==> src/rtl/counter_ext.sv <==
// Bounded up/down counter with wrap or saturate behaviour, synchronous clear/load
// and an enable prescaler; wrap is a registered one-cycle pulse.
module counter_ext #(
   parameter int G_DATA_WIDTH = 8,
   parameter int G_COUNT_FROM = 0,
   parameter int G_COUNT_TO   = 128,
   parameter int G_STEP       = 1,
   parameter int G_SATURATE   = 0,
   parameter int G_PRESCALE   = 1
) (
   input  logic                    clock,
   input  logic                    reset_n,
   input  logic                    clear,
   input  logic                    load,
   input  logic [G_DATA_WIDTH-1:0] load_value,
   input  logic                    count_enable,
   input  logic                    count_down,
   output logic [G_DATA_WIDTH-1:0] count,
   output logic                    wrap,
   output logic                    at_min,
   output logic                    at_max
);

   localparam int PW = (G_PRESCALE > 1) ? $clog2(G_PRESCALE) : 1;
   localparam int XW = G_DATA_WIDTH + 1;

   // Bounds held one bit wider so count +/- step can never overflow silently.
   localparam logic [XW-1:0] C_FROM = XW'(G_COUNT_FROM);
   localparam logic [XW-1:0] C_TO   = XW'(G_COUNT_TO);
   localparam logic [XW-1:0] C_STEP = XW'(G_STEP);
   localparam logic [PW-1:0] C_PS_LAST = PW'(G_PRESCALE - 1);

   logic [G_DATA_WIDTH-1:0] count_q, count_d;
   logic [PW-1:0]           presc_q, presc_d;
   logic                    wrap_q, wrap_d;

   logic [XW-1:0] cnt_x, lv_x, up_sum, dn_lim;
   logic          tick;

   assign cnt_x  = {1'b0, count_q};
   assign lv_x   = {1'b0, load_value};
   assign up_sum = cnt_x + C_STEP;
   assign dn_lim = C_FROM + C_STEP;
   assign tick   = count_enable && (presc_q == C_PS_LAST);

   always_comb begin
      count_d = count_q;
      presc_d = presc_q;
      wrap_d  = 1'b0;
      if (clear) begin
         count_d = C_FROM[G_DATA_WIDTH-1:0];
         presc_d = '0;
      end else if (load) begin
         if (lv_x < C_FROM)
            count_d = C_FROM[G_DATA_WIDTH-1:0];
         else if (lv_x > C_TO)
            count_d = C_TO[G_DATA_WIDTH-1:0];
         else
            count_d = load_value;
         presc_d = '0;
      end else if (count_enable) begin
         presc_d = tick ? '0 : presc_q + PW'(1);
         if (tick) begin
            if (!count_down) begin
               if (up_sum <= C_TO) begin
                  count_d = up_sum[G_DATA_WIDTH-1:0];
               end else if (G_SATURATE != 0) begin
                  count_d = C_TO[G_DATA_WIDTH-1:0];
               end else begin
                  count_d = C_FROM[G_DATA_WIDTH-1:0];
                  wrap_d  = 1'b1;
               end
            end else begin
               if (cnt_x >= dn_lim) begin
                  count_d = count_q - C_STEP[G_DATA_WIDTH-1:0];
               end else if (G_SATURATE != 0) begin
                  count_d = C_FROM[G_DATA_WIDTH-1:0];
               end else begin
                  count_d = C_TO[G_DATA_WIDTH-1:0];
                  wrap_d  = 1'b1;
               end
            end
         end
      end
   end

   always_ff @(posedge clock or negedge reset_n) begin
      if (!reset_n) begin
         count_q <= C_FROM[G_DATA_WIDTH-1:0];
         presc_q <= '0;
         wrap_q  <= 1'b0;
      end else begin
         count_q <= count_d;
         presc_q <= presc_d;
         wrap_q  <= wrap_d;
      end
   end

   assign count  = count_q;
   assign wrap   = wrap_q;
   assign at_min = (count_q == C_FROM[G_DATA_WIDTH-1:0]);
   assign at_max = (count_q == C_TO[G_DATA_WIDTH-1:0]);

endmodule

==> config.mk <==
export PLATFORM = ihp-sg13g2
export DESIGN_NAME = counter_ext
export DESIGN_NICKNAME = d
export VERILOG_FILES = /design/src/rtl/counter_ext.sv
export SDC_FILE = /design/constraint.sdc
export NUM_CORES = 1
export LEC_CHECK = 0
export BUFFER_PORTS_ARGS = -buffer_cell sg13g2_buf_4
export CORE_AREA = 18 18 81 84
export DETAILED_ROUTE_END_ITERATION = 8
export DIE_AREA = 0 0 99 102
export SYNTH_ARGS = -nofsm -noshare
export SYNTH_HDL_FRONTEND = slang
export SYNTH_SLANG_ARGS = --single-unit
==> constraint.sdc <==
create_clock -name clock -period 2.4 [get_ports clock]
set_clock_uncertainty 0.2 [all_clocks]
set_input_delay 0.12 -clock clock [delete_from_list [all_inputs] [get_ports clock]]
set_output_delay 0.12 -clock clock [all_outputs]
set_load 0.05 [all_outputs]
==> results of run 1 <==
==> worst paths after layout <==
check                               from  endpoint  slack (ps)  cells after the start
setup reg to reg                count[0]  count[7]         480                      7
hold reg to reg                  presc_q   presc_q         110                      2
min in group asynchronous        reset_n  count[5]         310                      2
setup / recovery                count[0]  count[7]         480                      7
hold / removal             load_value[1]  count[1]          50                      3
max in group asynchronous        reset_n  count[3]        1440                      3
==> power groups by stage <==
| stage | registers, µW | logic (µW) | clock network [µW] |
|---|---|---|---|
| floorplan | 267 | 69.2 | 0 |
| global placement | 251 | 130 | 0 |
| detailed placement | 251 | 132 | 0 |
| CTS | 247 | 143 | 67.6 |
| global route | 248 | 155 | 78.0 |
| finish | 247 | 142 | 64.6 |
==> cells in the final DEF (no fill, tap or decap) <==
cell type,instances
a21o_1,1
a21oi_1,6
a221oi_1,7
a22oi_1,7
and2_1,2
and3_1,1
and4_1,1
buf_1,4
buf_2,3
buf_4,24
dfrbpq_1,10
dlygate4sd3_1,10
inv_1,10
mux2_1,1
nand2_1,8
nand2_2,1
nand2b_1,2
nand3_1,7
nand3b_1,3
nand4_1,2
nor2_1,6
nor2b_1,2
nor2b_2,1
nor3_1,7
nor4_1,1
nor4_2,1
o21ai_1,6
or2_1,1
xnor2_1,4
xor2_1,1
==> stage by stage <==
stage | cell area [µm²] | std cells | util | hold WS, ps
detailed placement | 1750 | 127 | 0.436 | 63.1
global route | 1940 | 140 | 0.483 | 54.1
global placement | 1750 | 127 | 0.436 | 60.4
finish | 1940 | 140 | 0.483 | 53.3
CTS | 1940 | 140 | 0.483 | 46.4
floorplan | 1410 | 102 | - | -21.3
==> registers in the layout, summed over array words and instances (netlist names) <==
name     flops
count        8
wrap         1
presc_q      1
==> metal layers <==
| layer | wire length, µm | global-route usage |
|---|---|---|
| Metal4 | 152 | 0 |
| Metal5 | 0 | 0 |
| Metal2 | 1700 | 0.133 |
| Metal3 | 1490 | 0.0758 |
==> layout make-up <==
type / count / area, µm²
fillers: 248 / 2070
multi-input cells: 79 / 826
repair buffers: 38 / 541
flip-flops and latches: 10 / 490
inverters: 10 / 54.4
clock buffers: 3 / 27.2
==> repair_timing <==
| action | in CTS | in global routing |
|---|---|---|
| resized for setup | 0 | 0 |
| endpoints found under the hold margin | 12 | 0 |
| hold buffers | 10 | 0 |
==> logic make-up (layout without fill, tap and decap cells) <==
kind of cell	after synthesis	in the layout	share of synthesized area
muxes	1	1	0.0129
DFF	10	10	0.348
and+or+nand+nor	46	46	0.309
AOI/OAI and AO/OA	27	27	0.212
buffers and inverters	13	51	0.0669
xor gates and xnor gates	5	5	0.0515
==> worst min-delay path: cells and delay by family <==
kind            cells  cell delay (ps)
compound gates      2              160
buf+inv             1               70
==> qor.yml, run 1 <==
status:
  outcome: "finished clean"
synth:
  postSynthNetCount: 116
  synth-main-ff-cell: "dfrbpq_1"
  netlist_top_cells_area: "dfrbpq_1 35%, a221oi_1 7.2%, a22oi_1 5.4%, nand3_1 4.5%, nor3_1 4.5%"
  post-synth-top-area-fraction: 0.348
  yosys_warnings: 1
  synth.cells.most_frequent: "10 x dfrbpq_1, 10 x inv_1, 8 x nand2_1"
  synth.distinct_cells: 29
  synth_area_leader_cell: "dfrbpq_1"
  post_synthesis_instance_total: 102
  proportion_of_synthesized_chip_area_in_sequential_cells: 0.348
  ys_seq_elements: 10
  post_synth_instance_area_mm2: 0.00141
  postSynthAreaPerCell_um2: 13.8
finish:
  layout-drive-gt1-share: 0.214
  area.growth.synth_to_final_pct: 37.5
  finish.net_count: 156
  antenna_cells: 0
timing:
  final_ws_setup_ps: 477
  rsz0062_at_grt: "no"
  final_max_slew_viol_count: 0
  number_of_max_fanout_violations_in_the_final_report: 0
  finalSetupViolCount: 0
  fmax_ghz: 0.520
  layout_worst_path_cycle_share: 0.801
  slew_worst_pin_ps: 370
  slew_headroom: 0.852
  final.min_clock_period_ps: 1920
  hold_viol_final: 0
  setup-tns-final_ps: 0
clock_network:
  postCtsSetupRepairBufs: 0
  cts-buffers-inserted: 3
  clock_path_buffers: 2
  ctsHtreeMaxLevel: 1
  clock-root-buffer: "buf_2"
  clk_pin_slew_ps: 70
  source_to_sink_clock_delay_at_the_later_pin_of_the_worst_skew_pair_ps: 170
  cts_num_sinks: 10
  tritoncts: "built"
grt:
  largest_net_degree_at_the_start_of_global_routing: 9
  grt_usage: 0.0507
  wire_length_of_the_first_global_routing_pass_mm: 5.53
  globalRoute.totalOverflow: 0
  antenna_found_initial: 0
  number_of_global_route_vias_before_repair: 849
pwr:
  power.clock.fraction: 0.142
  peakVddDrop_v: 0.00113
  seq_power_share: 0.544
  total_power_uw: 454
  power_density_mw_per_mm2: 234
  combinationalPowerShare: 0.314
  total_switching_power_uw: 128
  net_switching_share_of_the_total_power: 0.282
  power.static_leakage_uw: 0.141
  power_report.internal_total_uw: 326
drt:
  routed_wl_mm: 3.34
  drt_pass1_iterations: 4
  postRouteAntennaNets: 0
  wl_per_cell_um: 23.9
  drt_drc_violations_left: 0
  total_vias_in_the_final_route: 896
  drt_iter0_drc: 87
  avgViaCountPerCell: 6.40
setup_path:
  endpoint_kind: "register"
  cp_top_family: "simple AND/OR/NAND/NOR gates"
  cp_data_required_time_ps: 2260
  cp_num_buf_inv: 2
  critical_path.cell_chain: "buf_1 > nor4_2 > nand2_2 > mux2_1 > a221oi_1 > nor4_1 > dlygate4sd3_1"
  slowest_library_cell_on_the_worst_path: "dlygate4sd3_1"
  timing.critical_path.arrival_ps: 1790
  cp_max_fo: 8
  type_of_the_setup_path_with_the_least_slack: "register to register"
  cp-start-kind: "register"
  worst_path_largest_cell_delay_ps: 390
floorplanning:
  floorplan.core_area_mm2: 0.00401
  die_y_um: 102
  fp.dieArea_mm2: 0.0101
  floorplan.io_pins: 25
  nWellTaps: 0
  floorplan.initialDensity: 0.352
  fp-row-count: 17
  chipWidth_um: 99
place:
  placement.io_buffers: 24
  place_hpwl_mm: 2.66
  gp_congestion: 0.501
  pre_cts_slack_ps: 867
job:
  timing.max_cap.violations: 0
worst_hold_path:
  timing.hold.worst.class: "input port to register"
No activity file was read; power rests on OpenSTA's default activity.
==> run 2: changes to the inputs <==
==> constraint.sdc (replaced) <==
create_clock -name clock -period 1.6 [get_ports clock]
set_clock_uncertainty 0.2 [all_clocks]
set_input_delay 0.08 -clock clock [delete_from_list [all_inputs] [get_ports clock]]
set_output_delay 0.08 -clock clock [all_outputs]
set_load 0.05 [all_outputs]
==> run 2 against run 1 <==
Net effect:
- via count up 0.78%
- first-iteration DRC count is 20% higher
- critical path type is now register to output port
- flip-flop and latch count is the same
- highest routed layer unchanged
- largest cell class unchanged
- critical endpoint is now at_max
- largest power group unchanged
- die area unchanged
==> qor.yml, run 2 (synthesized netlist as in run 1, its figures left out) <==
status:
  outcome: "finished clean"
setup_path:
  worstReg2RegEnd: "count[7]"
  timing.critical_path.arrival_ps: 1200  # -590 ps
  endpoint_kind: "output port"
  reg2reg_from: "count[1]"
  reg2regPathDepth: 6  # -1
  crit_start: "count[0]"
  cp-start-kind: "register"
  critical_path_destination: "at_max"
  type_of_the_setup_path_with_the_least_slack: "register to output port"
  cp_data_required_time_ps: 1320  # -940 ps
  cp_max_fo: 8  # unchanged
  reg2reg_slack_ps: 140  # -340 ps
drt:
  routed-wl-metal3_mm: 1.54  # +3.7%
  routed_wl_mm: 3.43  # +2.8%
  drt_drc_violations_left: 0  # unchanged
  avgViaCountPerCell: 6.23  # -2.7%
  metal2_wire_length_mm: 1.79  # +5.2%
  drt_iter0_drc: 104  # +20%
  metal4WireLength_um: 101  # -34%
  drt_pass1_iterations: 4  # unchanged
  postRouteAntennaNets: 0  # unchanged
  total_vias_in_the_final_route: 903  # +0.78%
  wl_per_cell_um: 23.7  # -0.73%
finish:
  largest_register_ff_count: 8  # unchanged
  final_core_util: 0.497  # +0.0136
  layout-drive-gt1-share: 0.207  # -0.00739
  fin_cells: 145  # +3.6%
  mostFrequentLayoutCell: "buf_4"
  area.growth.synth_to_final_pct: 41.3
  layout.cells.most_common_list: "24 x buf_4, 12 x dlygate4sd3_1, 10 x inv_1, 10 x dfrbpq_1, 8 x nand2_1"
  finish.net_count: 161  # +3.2%
  antenna_cells: 0  # unchanged
timing:
  fmax_ghz: 0.677
  final.min_clock_period_ps: 1480
  finalSetupViolCount: 0  # unchanged
  final_max_slew_viol_count: 0  # unchanged
  number_of_max_fanout_violations_in_the_final_report: 0  # unchanged
  slew_worst_pin_ps: 331  # -39.3 ps
  rsz0062_at_grt: "no"
  hold_viol_final: 0  # unchanged
  slew_headroom: 0.868  # +0.0157
  worst_hold_slack_ps: 24.4  # -29.0 ps
  layout_worst_path_cycle_share: 0.924
  setup-tns-final_ps: 0  # unchanged
grt:
  largest_net_degree_at_the_start_of_global_routing: 9  # unchanged
  number_of_global_route_vias_before_repair: 903  # +6.4%
  antenna_found_initial: 0  # unchanged
  wire_length_of_the_first_global_routing_pass_mm: 5.72  # +3.5%
  grt_usage: 0.0515  # +0.000834
  globalRoute.totalOverflow: 0  # unchanged
clock_network:
  clk_pin_slew_ps: 60  # about the same
  ctsHtreeMaxLevel: 1  # unchanged
  tritoncts: "built"
  cts.repair.resized: 0  # unchanged
  clock_path_buffers: 2  # unchanged
  clock-root-buffer: "buf_2"
  postCtsSetupRepairBufs: 0  # unchanged
  cts-buffers-inserted: 3  # unchanged
  holdBufCountCts: 12  # +2
  cts_num_sinks: 10  # unchanged
  source_to_sink_clock_delay_at_the_later_pin_of_the_worst_skew_pair_ps: 160  # about the same
floorplanning:
  floorplan.initialDensity: 0.352  # unchanged
  fp.dieArea_mm2: 0.0101  # unchanged
  nWellTaps: 0  # unchanged
  chipWidth_um: 99  # unchanged
  floorplan.core_area_mm2: 0.00401  # unchanged
  die_y_um: 102  # unchanged
  fp-row-count: 17  # unchanged
  floorplan.io_pins: 25  # unchanged
pwr:
  power.static_leakage_uw: 0.140  # -0.87%
  seq_power_share: 0.549  # +0.005
  total_power_uw: 678  # +49%
  power.clock.fraction: 0.135  # -0.007
  total_switching_power_uw: 187  # +46%
  peakVddDrop_v: 0.00322  # +190%
  power_report.internal_total_uw: 490  # +51%
  combinationalPowerShare: 0.315  # about the same
  power_density_mw_per_mm2: 340  # +45%
  net_switching_share_of_the_total_power: 0.276  # -0.00642
job:
  timing.max_cap.violations: 0  # unchanged
place:
  gp_congestion: 0.500  # about the same
  placement.io_buffers: 24  # unchanged
  place.detailed.instances: 130  # +2.4%
  place_hpwl_mm: 2.66  # -0.11%
worst_hold_path:
  timing.hold.worst.class: "input port to register"
==> run 2: cell type report <==
class                   instances  area (µm²)
repair buffers                 43         595
fillers                       238        2020
multi-input cells              79         826
flip-flops and latches         10         490
inverters                      10        54.4
clock buffers                   3        27.2
==> run 2: metrics by stage <==
step           setup slack (ps)  cell area, µm²
2_1_floorplan              14.6            1410
3_3_place_gp                171            1770
3_5_place_dp                172            1770
4_1_cts                     122            1990
5_1_grt                    14.2            1990
6_report                    122            1990
==> run 2: worst max-delay path, cell delays in order (launching register included) <==
cell and delay, ps:
dfrbpq_1 250, nor4_2 330, nand2_2 130, nor3_1 150, buf_4 180
==> run 2: power by group through the flow <==
stage          clock [µW]  combinational (µW)  sequential [µW]
4_1_cts              93.9                 215              372
3_3_place_gp            0                 196              377
5_1_grt               102                 233              374
2_1_floorplan           0                 104              401
6_report             91.8                 214              372
3_5_place_dp            0                 196              378
==> run 2: how the worst min path moves through the flow <==
stage,cells past startpoint,start,slack [ps],end
floorplan,1,count_enable,-60,presc_q
global placement,2,count_enable,20,presc_q
detailed placement,2,count_enable,20,presc_q
CTS,3,load_value[1],20,count[1]
global route,3,load_value[1],40,count[1]
finish,3,load_value[1],20,count[1]
==> run 2: routing by layer <==
metal,up-vias,part of all wire,GRT usage
Metal3,16,0.45,0.0795
Metal1,472,-,-
Metal2,415,0.52,0.132
Metal5,-,0,0
Metal4,0,0.029,0
==> run 3: changes to the inputs <==
--- a/config.mk
+++ b/config.mk
@@ -9,6 +9,7 @@
 export CORE_AREA = 18 18 81 84
 export DETAILED_ROUTE_END_ITERATION = 8
 export DIE_AREA = 0 0 99 102
+export PLACE_DENSITY = 0.69
 export SYNTH_ARGS = -nofsm -noshare
 export SYNTH_HDL_FRONTEND = slang
 export SYNTH_SLANG_ARGS = --single-unit
==> run 3 against run 2 <==
Net effect:
- register-to-register slack improved by 70 ps
- critical path depth increased by 4
- flip-flop and latch count unchanged
- combinational power about the same
- sequential share of layout area about the same
- highest routed layer unchanged
==> qor.yml, run 3 (synthesized netlist as in run 1, its figures left out) <==
setup_path:
  cp_data_required_time_ps: 1440  # +120 ps
  cp_max_fo: 8  # unchanged
  crit_start: "count_down"
  reg2reg_slack_ps: 210  # +70 ps
  worst_path_largest_cell_delay_ps: 370  # +40 ps
  cp-start-kind: "input port"
  endpoint_kind: "register"
  cp_num_buf_inv: 3  # +2
  cp_top_family: "buffers and inverters"
  reg2reg_from: "count[2]"
  type_of_the_setup_path_with_the_least_slack: "input port to register"
  slowest_library_cell_on_the_worst_path: "dlygate4sd3_1"
  timing.critical_path.arrival_ps: 1310  # +110 ps
  critical_path.cell_chain: "dlygate4sd3_1 > buf_4 > nor2_1 > buf_1 > and2_1 > a221oi_1 > a21o_1 > a22oi_1"
timing:
  final.min_clock_period_ps: 1480  # -2.52 ps
  rsz0062_at_grt: "no"
  final_max_slew_viol_count: 0  # unchanged
  slew_worst_pin_ps: 261  # -69.9 ps
  finalSetupViolCount: 0  # unchanged
  number_of_max_fanout_violations_in_the_final_report: 0  # unchanged
  final_ws_setup_ps: 125  # +2.52 ps
  slew_headroom: 0.896  # +0.0279
  worst_hold_slack_ps: 18.8  # -5.55 ps
  layout_worst_path_cycle_share: 0.922  # -0.00157
  hold_viol_final: 0  # unchanged
  setup-tns-final_ps: 0  # unchanged
  fmax_ghz: 0.678  # +0.17%
finish:
  antenna_cells: 0  # unchanged
  finish.net_count: 162  # +0.62%
  area.growth.synth_to_final_pct: 41.2  # about the same
  layout-drive-gt1-share: 0.205  # -0.00142
  layout.filler_cells: 244  # +2.5%
  final_design_area_no_fill_mm2: 0.00199  # about the same
  largest_register_ff_count: 8  # unchanged
  fin_cells: 146  # +0.69%
  layout.cells.most_common_list: "24 x buf_4, 11 x dlygate4sd3_1, 10 x inv_1, 10 x dfrbpq_1, 9 x buf_1"
  mostFrequentLayoutCell: "buf_4"
drt:
  wl_per_cell_um: 24.1  # +1.9%
  drt_iter0_drc: 114  # +9.6%
  routed_wl_mm: 3.52  # +2.6%
  postRouteAntennaNets: 0  # unchanged
  drt_pass1_iterations: 4  # unchanged
  total_vias_in_the_final_route: 906  # +0.33%
  avgViaCountPerCell: 6.21  # -0.35%
  drt_drc_violations_left: 0  # unchanged
floorplanning:
  floorplan.core_area_mm2: 0.00401  # unchanged
  floorplan.initialDensity: 0.352  # unchanged
  fp-row-count: 17  # unchanged
  chipWidth_um: 99  # unchanged
  nWellTaps: 0  # unchanged
  die_y_um: 102  # unchanged
  fp.dieArea_mm2: 0.0101  # unchanged
  floorplan.io_pins: 25  # unchanged
clock_network:
  clk_pin_slew_ps: 70  # about the same
  clock-root-buffer: "buf_2"
  tritoncts: "built"
  cts_num_sinks: 10  # unchanged
  cts-buffers-inserted: 3  # unchanged
  cts.repair.resized: 0  # unchanged
  postCtsSetupRepairBufs: 0  # unchanged
  clock_path_buffers: 2  # unchanged
  source_to_sink_clock_delay_at_the_later_pin_of_the_worst_skew_pair_ps: 170  # about the same
  ctsHtreeMaxLevel: 1  # unchanged
place:
  place_hpwl_mm: 2.75  # +3.4%
  pre_cts_slack_ps: 223  # +50.5 ps
  placement.io_buffers: 24  # unchanged
  detailed_place.area_mm2: 0.00178  # +0.82%
  gp_congestion: 0.451  # -9.9%
  place.detailed.instances: 132  # +1.5%
grt:
  wire_length_of_the_first_global_routing_pass_mm: 5.76  # +0.63%
  grt_usage: 0.0514  # -0.000104
  antenna_found_initial: 0  # unchanged
  number_of_global_route_vias_before_repair: 940  # +4.1%
  largest_net_degree_at_the_start_of_global_routing: 9  # unchanged
  globalRoute.totalOverflow: 0  # unchanged
worst_hold_path:
  timing.hold.worst.class: "input port to register"
  hold_path.startpoint: "load_value[1]"
pwr:
  peakVddDrop_v: 0.00168  # -48%
  power_density_mw_per_mm2: 345  # +1.5%
  power.static_leakage_uw: 0.138  # -0.98%
status:
  outcome: "finished clean"
job:
  timing.max_cap.violations: 0  # unchanged
[run 3: worst min-delay path: stages]
cell and delay, ps:
buf_4 60, a221oi_1 80, a22oi_1 90
[run 3: repair_timing]
item	CTS	global route
endpoints found under the hold margin	14	0
hold buffers	11	0
setup endpoints to repair	0	0
[run 3: per-stage QoR]
stage | util | total power [µW]
2_1_floorplan | - | 505
3_3_place_gp | 0.445 | 575
3_5_place_dp | 0.445 | 578
4_1_cts | 0.496 | 686
5_1_grt | 0.496 | 717
6_report | 0.496 | 687
[run 3: per-layer routing]
layer	GRT usage	vias to the layer above	wire length (µm)
Metal5	0	-	0
Metal4	0.00282	0	133
Metal3	0.0687	29	1440
Metal2	0.142	406	1950
Metal1	-	471	-
[run 3: path summary, 6_finish.rpt]
| check | end | depth (start not counted) |
|---|---|---|
| worst max-delay path | count[1] | 8 |
| worst min-delay path | count[1] | 3 |
| worst max register to register | count[7] | 5 |
| worst min register to register | presc_q | 2 |
| max in group asynchronous | count[3] | 3 |
| min in group asynchronous | presc_q | 2 |
[run 3: where the power goes]
part           internal (µW)  switching [µW]
Combinational           98.5             118
Sequential               356            17.0
Clock                   37.6            60.1
Total                    492             195
[run 3: layout make-up]
class	count	area, µm²	share of cell area
multi-input cells	79	826	0.415
repair buffers	44	593	0.298
flip-flops and latches	10	490	0.246
inverters	10	54.4	0.0273
clock buffers	3	27.2	0.0137
